$ cat src/rtl/alu_result_capture_pkg.sv
// Shared types and word layout for the ALU result capture block.
package alu_result_capture_pkg;

  localparam int RESULT_W = 7;
  localparam int WORD_W   = 8;

  typedef enum logic [1:0] {
    ST_IDLE  = 2'd0,
    ST_ARMED = 2'd1,
    ST_DONE  = 2'd2
  } cap_state_e;

  // Flag occupies the MSB so a reader sees {flag, result}.
  function automatic logic [WORD_W-1:0] pack_word(input logic flag,
                                                  input logic [RESULT_W-1:0] result);
    return {flag, result};
  endfunction

endpackage

$ cat src/rtl/alu_result_capture_fifo.sv
// Synchronous FIFO with a registered head word presented on a valid/ready read port.
module result_fifo #(
  parameter int DEPTH = 8,
  parameter int WIDTH = 8
) (
  input  logic             clk,
  input  logic             reset,
  input  logic             push,
  input  logic [WIDTH-1:0] push_data,
  input  logic             out_ready,
  output logic             out_valid,
  output logic [WIDTH-1:0] out_data,
  output logic             full,
  output logic             empty
);

  localparam int AW = $clog2(DEPTH);

  logic [AW:0]      wr_ptr_q, wr_ptr_d;
  logic [AW:0]      rd_ptr_q, rd_ptr_d;
  logic [WIDTH-1:0] mem_q [DEPTH];
  logic [WIDTH-1:0] head_q, head_d;
  logic             valid_q, valid_d;
  logic             do_pop_s;
  logic             do_push_s;

  assign full  = (wr_ptr_q[AW-1:0] == rd_ptr_q[AW-1:0]) && (wr_ptr_q[AW] != rd_ptr_q[AW]);
  assign empty = (wr_ptr_q == rd_ptr_q);

  // A pop on a full FIFO frees the slot the push lands in, so the push is accepted.
  always_comb begin
    do_pop_s  = valid_q && out_ready;
    do_push_s = push && (!full || do_pop_s);
    wr_ptr_d  = wr_ptr_q;
    rd_ptr_d  = rd_ptr_q;
    if (do_push_s) begin
      wr_ptr_d = wr_ptr_q + (AW+1)'(1);
    end else begin
      wr_ptr_d = wr_ptr_q;
    end
    if (do_pop_s) begin
      rd_ptr_d = rd_ptr_q + (AW+1)'(1);
    end else begin
      rd_ptr_d = rd_ptr_q;
    end
    valid_d = (wr_ptr_d != rd_ptr_d);
    // Head is bypassed from the write port when the new word becomes the only entry.
    if (do_push_s && (wr_ptr_q == rd_ptr_d)) begin
      head_d = push_data;
    end else if (valid_d) begin
      head_d = mem_q[rd_ptr_d[AW-1:0]];
    end else begin
      head_d = head_q;
    end
  end

  always_ff @(posedge clk or posedge reset) begin
    if (reset) begin
      wr_ptr_q <= '0;
      rd_ptr_q <= '0;
      head_q   <= '0;
      valid_q  <= 1'b0;
      for (int i = 0; i < DEPTH; i++) begin
        mem_q[i] <= '0;
      end
    end else begin
      wr_ptr_q <= wr_ptr_d;
      rd_ptr_q <= rd_ptr_d;
      head_q   <= head_d;
      valid_q  <= valid_d;
      if (do_push_s) begin
        mem_q[wr_ptr_q[AW-1:0]] <= push_data;
      end
    end
  end

  assign out_valid = valid_q;
  assign out_data  = head_q;

endmodule

$ cat src/rtl/alu_result_capture.sv
// Arms on command, captures CAP_LEN ALU samples into a FIFO, and keeps flag and overflow status.
module alu_result_capture
  import alu_result_capture_pkg::*;
#(
  parameter int DEPTH   = 8,
  parameter int CAP_LEN = 16
) (
  input  logic                clk,
  input  logic                reset,
  input  logic                arm,
  input  logic                in_valid,
  input  logic [RESULT_W-1:0] in_result,
  input  logic                in_flag,
  output logic                out_valid,
  input  logic                out_ready,
  output logic [WORD_W-1:0]   out_data,
  output logic                busy,
  output logic                done,
  output logic [7:0]          flag_count,
  output logic                overflow
);

  localparam logic [7:0] CAP_LEN_W = 8'(CAP_LEN);

  cap_state_e  state_q, state_d;
  logic [7:0]  sample_cnt_q, sample_cnt_d;
  logic [7:0]  flag_count_q, flag_count_d;
  logic        overflow_q, overflow_d;
  logic        busy_q, busy_d;
  logic        done_q, done_d;
  logic        push_s;
  logic        accept_s;
  logic        fifo_full_s;
  logic        fifo_empty_s;

  always_comb begin
    state_d      = state_q;
    sample_cnt_d = sample_cnt_q;
    flag_count_d = flag_count_q;
    overflow_d   = overflow_q;
    push_s       = 1'b0;
    // A same-cycle pop makes room even when the FIFO reads full.
    accept_s     = !fifo_full_s || (!fifo_empty_s && out_ready);
    case (state_q)
      ST_IDLE, ST_DONE: begin
        if (arm) begin
          state_d      = ST_ARMED;
          sample_cnt_d = 8'd0;
          flag_count_d = 8'd0;
          overflow_d   = 1'b0;
        end else begin
          state_d = state_q;
        end
      end
      ST_ARMED: begin
        if (in_valid) begin
          sample_cnt_d = sample_cnt_q + 8'd1;
          if (accept_s) begin
            push_s = 1'b1;
            if (in_flag && (flag_count_q != 8'hFF)) begin
              flag_count_d = flag_count_q + 8'd1;
            end else begin
              flag_count_d = flag_count_q;
            end
          end else begin
            overflow_d = 1'b1;
          end
          if ((sample_cnt_q + 8'd1) == CAP_LEN_W) begin
            state_d = ST_DONE;
          end else begin
            state_d = ST_ARMED;
          end
        end else begin
          state_d = ST_ARMED;
        end
      end
      default: begin
        state_d = ST_IDLE;
      end
    endcase
    busy_d = (state_d == ST_ARMED);
    done_d = (state_d == ST_DONE);
  end

  always_ff @(posedge clk or posedge reset) begin
    if (reset) begin
      state_q      <= ST_IDLE;
      sample_cnt_q <= 8'd0;
      flag_count_q <= 8'd0;
      overflow_q   <= 1'b0;
      busy_q       <= 1'b0;
      done_q       <= 1'b0;
    end else begin
      state_q      <= state_d;
      sample_cnt_q <= sample_cnt_d;
      flag_count_q <= flag_count_d;
      overflow_q   <= overflow_d;
      busy_q       <= busy_d;
      done_q       <= done_d;
    end
  end

  result_fifo #(
    .DEPTH (DEPTH),
    .WIDTH (WORD_W)
  ) u_fifo (
    .clk       (clk),
    .reset     (reset),
    .push      (push_s),
    .push_data (pack_word(in_flag, in_result)),
    .out_ready (out_ready),
    .out_valid (out_valid),
    .out_data  (out_data),
    .full      (fifo_full_s),
    .empty     (fifo_empty_s)
  );

  assign busy       = busy_q;
  assign done       = done_q;
  assign flag_count = flag_count_q;
  assign overflow   = overflow_q;

endmodule

$ cat config.mk
export PLATFORM = asap7
export DESIGN_NAME = alu_result_capture
export DESIGN_NICKNAME = d
export VERILOG_FILES = /design/src/rtl/alu_result_capture_pkg.sv /design/src/rtl/alu_result_capture_fifo.sv /design/src/rtl/alu_result_capture.sv
export SDC_FILE = /design/constraint.sdc
export NUM_CORES = 1
export LEC_CHECK = 0
export BUFFER_PORTS_ARGS = -buffer_cell BUFx2_ASAP7_75t_R
export CAP_MARGIN = 20
export CORE_UTILIZATION = 57
export CORNER = BC
export CTS_BUF_LIST = BUFx4_ASAP7_75t_R
export CTS_CLUSTER_SIZE = 25
export DETAILED_ROUTE_END_ITERATION = 12
export GPL_TIMING_DRIVEN = 0
export PLACE_DENSITY = 0.9
export SYNTH_ARGS = -nofsm -noshare
export SYNTH_HDL_FRONTEND = slang
export SYNTH_SLANG_ARGS = --single-unit
$ cat constraint.sdc
# times in ps, capacitances in fF
create_clock -name clk -period 240 [get_ports clk]
set_input_delay 12 -clock clk [delete_from_list [all_inputs] [get_ports clk]]
set_output_delay 12 -clock clk [all_outputs]
set_load 2 [all_outputs]
# Word level (Yosys, flattened, before mapping)
# Index checks and enable logic that the tools add are counted.
[classes]
n_lt_le_gt_ge = 3
bitwise_logic = 2
add_sub_neg = 4
n_mux = 28
n_reduce_logical = 18
eq_ne = 16
[ops]
columns = ["cell", "count"]
rows = [
  ["$mux W8", 10],
  ["$bwmux W64", 1],
  ["$pmux W8 S2", 2],
  ["$bmux W8 S3", 1],
  ["$demux W8 S3", 1],
  ["$add A8 B1 Y8 const B", 2],
  ["$ne A2 B2 Y1 const B", 5],
  ["$add A4 B1 Y4 const B", 2],
  ["$eq A4 B4 Y1", 2],
  ["$eq A8 B5 Y1 const B", 1],
  ["$ge A4 B4 Y1 const B", 2],
  ["$mux W4", 2],
  ["$ne A8 B8 Y1 const B", 1],
  ["$not A3 Y4", 2],
  ["$logic_and A1 B1 Y1", 7],
  ["$mux W1", 6],
  ["$mux W2", 3],
  ["$reduce_and A5 Y1", 1],
  ["$eq A2 B1 Y1 const B", 2],
  ["$eq A2 B2 Y1 const B", 2],
  ["$lt A4 B1 Y1 const B", 1],
  ["$ne A4 B4 Y1", 1],
  ["$pmux W2 S2", 1],
  ["$reduce_and A4 Y1", 1],
  ["9 further kinds", 12],
]
[word_totals]
output_inout_bits = 20
regBits = 102

# Logic depth before layout (Yosys ltp)
[logic_depth]
ltp_word = 12
depth_mapped = 10
depth_no_buf = 8

# Modules after synthesis
# From an unflattened synthesis, not the netlist that was laid out.
[unflattened]
hier_cells = 605
hier_area_um2 = 86.197
[modules_own_cells]
columns = ["mod", "cells_each", "seq_area_each_um2", "area_per_inst_um2", "instances"]
rows = [
  ["result_fifo", 485, 30.705, 69.561, 1],
  ["alu_result_capture", 120, 7.203, 16.636, 1],
]

# Least setup slack after synthesis
# OpenSTA, ideal clock, no wires.
[synth_timing]
path_type = "register to register"
start = "reg state_q[0]"
end = "reg u_fifo.head_q[0], in the netlist u_fifo.out_data[0]"
slack_ps = -4.1
arrival_time_ps = 229.5
path_stages_with_launch = 9
synth_period_minus_slack_ps = 244.1
required_ps = 225.3
setup_time_ps = 14.7
cell_sequence = "DFFASRHQNx1 > INVx2 > AND3x1 > BUFx2 > OA211x2 > XNOR2x1 > AND3x2 > AO221x1 > OA21x2"
[synth_via]
elab_chain_len = 6
[synth_lines]
columns = ["item", "line", "text"]
rows = [
  ["from (decl)", "alu_result_capture.sv:25", "cap_state_e state_q, state_d;"],
  ["from (signal assigned)", "alu_result_capture.sv:94", "state_q <= state_d;"],
  ["$eq A2 B1 Y1 (*)", "alu_result_capture.sv:44", "case (state_q)"],
  ["$mux W1 (*)", "alu_result_capture.sv:44", ""],
  ["$logic_and A1 B1 Y1 (*)", "alu_result_capture_fifo.sv:33", "do_push_s = push && (!full || do_pop_s);"],
  ["$mux W4", "alu_result_capture_fifo.sv:36", "if (do_push_s) begin"],
  ["$ne A4 B4 Y1", "alu_result_capture_fifo.sv:46", "valid_d = (wr_ptr_d != rd_ptr_d);"],
  ["$reduce_bool A2 Y1 (no source line)", "n/a", ""],
  ["to (signal assigned)", "alu_result_capture_fifo.sv:61", "head_q <= '0;"],
  ["to (signal assigned)", "alu_result_capture_fifo.sv:69", "head_q <= head_d;"],
  ["to (decl)", "alu_result_capture_fifo.sv:22", "logic [WIDTH-1:0] head_q, head_d;"],
]
# Mark *: on every way between the ends. The rest lies on a longest branch, timed or not.
# A chain may end at the register's enable or synchronous reset.

# Worst setup path in the final report
[layout_timing]
start = "reg u_fifo.rd_ptr_q[1]"
end = "reg u_fifo.head_q[4], in the netlist u_fifo.out_data[4]"
[layout_via]
elab_chain_len = 11
[layout_lines]
columns = ["item", "line", "text"]
rows = [
  ["from (decl)", "alu_result_capture_fifo.sv:20", "logic [AW:0] rd_ptr_q, rd_ptr_d;"],
  ["from (signal assigned)", "alu_result_capture_fifo.sv:68", "rd_ptr_q <= rd_ptr_d;"],
  ["branches (longest 11 deep; another with $add A4 B1 Y4)", "n/a", ""],
]
# Parallel ways; which one is timed is not known. The select of a mux whose other input is x is not followed.

==> reports/metrics.cfg <==
[run_status]
status = finished, violations left
failed_checks = setup timing

[clocking]
cts_buffers = 9
clock_sinks = 100
cts_tree = done
clockBufferDepth = 2
htreeDepth = 3
clk_latency_ps = 52
clock-root-buffer = BUFx4
clk_pin_slew_ps = 24

[global_route]
grt_pass1_wl_um = 2880
grt_max_degree = 39
grt_overflow = 0
grt_pass1_vias = 5655
grt_usage = 0.114

[timing]
max_freq_mhz = 3930
relSlewSlack = 0.561
finalSetupViolations = 29
skew_ps = 4.59
rsz0062_at_grt = yes
setup_ws_ps = -14.5
finalHoldViolCount = 0
fin_crit_sh = 1.06
slew_violations = 0
period_minus_slack_ps = 254
worst_pin_slew_ps = 140

[layout]
antenna-diode-count = 0
drive_gt1_frac = 0.451
fillCellCount = 627
syn_to_final_growth_pct = 22.3
fin_area_um2 = 103
fin_nets = 782
layoutNonFillerInstCount = 862
multi_input_area_um2 = 42.3
seq_area_um2 = 37.9

[hold_path]
holdPathStages = 4
hold_class = in -> reg

[place]
io_buffers = 24
placed_cells = 783
place.gp.congestion = 0.585
pre_cts_slack_ps = -15.5
dpl_cell_area_um2 = 93.7
dp_hpwl_um = 1210

[floorplan]
dieHeight_um = 14.2
die_area_um2 = 200
rows = 44
io_pins = 33
initial_utilization = 0.586
coreArea_um2 = 144
die_x_um = 14.2

[critical_path]
end_kind = flop
cpMaxStageDelayCell = DFFASRHQNx1
crit_chain = XOR2x2, OR4x2, OA211x2, XNOR2x1, AND3x4, AO221x1, OA21x2
worstSetupStartpointType = flop
crit_required_ps = 278
cp.buffers_inverters = 0
worstPathArrival_ps = 293
reg2reg_depth = 7
cp_top_family = compound AO/OA/AOI/OAI gates
path_depth = 7
max_stage_delay_ps = 55
critPathKind = reg -> reg
critPathMaxFanout = 8

[logic_synthesis]
synthArstFlopShare = 1.00
synth_area_um2 = 84.2
synth_top_area_share = 0.450
ys_types = 42
ys_seq_area_frac = 0.450
yosysWarnings = 1
yosysMostFrequentCell = OA21x2
netlist_instances = 570
ys_top_cells_by_area = DFFASRHQNx1 45%, OA21x2 14%, NAND2x1 8.5%
yosys.area.top_type = DFFASRHQNx1
synth_commonest_cells = 114 x OA21x2, 100 x DFFASRHQNx1, 82 x NAND2x1
ys.flop_type = DFFASRHQNx1
avgSynthCellArea_um2 = 0.148
ys_ff_latch = 100

[route]
viasPerCell = 7.44
dr.pass1.iters = 4
postRouteAntennaNets = 0
via_count = 6417
wirelength_um = 1890
drc_errors = 0
drtIter0Drc = 156
wl_per_cell_um = 2.20

[power]
power.density_nw_per_um2 = 39100
vdd_ir_drop_max_uv = 12000
p_leak_uw = 0.0581

[flow_run]
cap_violations = 0

## layout by cell type (no fill, tap or decap), drive strengths merged
cell | netlist | layout
NOR2 | 9 | 9
OR4 | 9 | 9
OR2 | 5 | 5
DFFASRHQN | 100 | 100
AOI21 | 1 | 1
AND4 | 5 | 5
XNOR2 | 15 | 15
AO31 | 3 | 3
AND5 | 2 | 2
XOR2 | 4 | 4
BUF | 44 | 140
OAI21 | 5 | 5
OAI22 | 1 | 1
AO32 | 1 | 1
AO221 | 8 | 8
OA33 | 16 | 16
OA21 | 114 | 114
CKINVDC | 0 | 2
AND3 | 53 | 54
INV | 36 | 41
NOR3 | 1 | 1
OA31 | 3 | 3
AO211 | 1 | 1
OR5 | 1 | 1
AOI211 | 1 | 1
AND2 | 9 | 9
AO21 | 15 | 15
OR3 | 18 | 18
NAND2 | 83 | 84
TIEHI | 1 | 100
OA211 | 6 | 6
## what timing repair did
action	in CTS	in global routing
gates resized for setup	9	31
hold buffers	23	0
setup endpoints to repair	57	74
setup buffers	23	21
endpoints found under the hold margin	109	0
gates cloned	2	1
pin swaps	16	22
## registers in the layout, summed over array words and instances (netlist names)
signal / count
sample_cnt_q: 8
state_q: 1
done: 1
u_fifo.rd_ptr_q: 4
u_fifo.mem_q: 64
u_fifo.wr_ptr_q: 4
u_fifo.out_data: 8
overflow: 1
u_fifo.out_valid: 1
flag_count: 8
## power breakdown
group,leakage [µW],internal [µW],switching [µW]
combinational,0.0448,1340,1080
sequential,0.0121,1030,225
clock,0.00124,115,243
total,0.0581,2480,1550
## final timing paths
kind	startpoint	endpoint	slack, ps
min	out_ready	overflow	5
max	u_fifo.rd_ptr_q[1]	u_fifo.out_data[4]	-14
min in group asynchronous	reset	u_fifo.mem_q[33]	5
max in group asynchronous	reset	u_fifo.mem_q[52]	131
max reg2reg	u_fifo.rd_ptr_q[1]	u_fifo.out_data[4]	-14
min reg2reg	overflow	overflow	42
## area by class of cell
class	count	area share
Clock buffer	9	0.00892
Inverter	36	0.0163
Tap cell	88	0.0249
Multi-Input combinational cell	391	0.411
Clock inverter	7	0.0109
Tie cell	100	0.0425
Buffer	37	0.0347
Timing Repair Buffer	94	0.0829
Sequential cell	100	0.368
## worst register-to-register path: stages, from the launching register on
cell         delay (ps)
DFFASRHQNx1          55
XOR2x2               26
OR4x2                42
OA211x2              35
XNOR2x1              18
AND3x4               28
AO221x1              22
OA21x2               16
## layer usage
layer | up-vias | GRT usage | share of wire | routed length (µm)
M7 | - | 0 | 0 | 0
M6 | 0 | 0 | 0.00053 | 1
M5 | 3 | 0.0208 | 0.019 | 36
M4 | 46 | 0.0322 | 0.15 | 290
M3 | 580 | 0.233 | 0.51 | 962
M2 | 3499 | 0.271 | 0.32 | 602
M1 | 2289 | - | - | -
## metrics by stage
step / setup TNS [ps] / hold WS [ps] / util / total power, µW
6_report: -218 / 4.51 / 0.716 / 4030
5_1_grt: -363 / 2.42 / 0.716 / 4130
4_1_cts: -143 / 2.81 / 0.693 / 3850
3_5_place_dp: -688 / 33.3 / 0.652 / 3370
3_3_place_gp: -1300 / 32.1 / 0.648 / 3340
2_1_floorplan: 0 / 18.0 / - / 3130
## logic make-up after synthesis
family,share of synthesized area
other cells,0.000520
xor+xnor,0.0369
buf+inv,0.0639
compound gates,0.236
flops,0.450
simple gates,0.212
(Power assumes the default switching activity.)
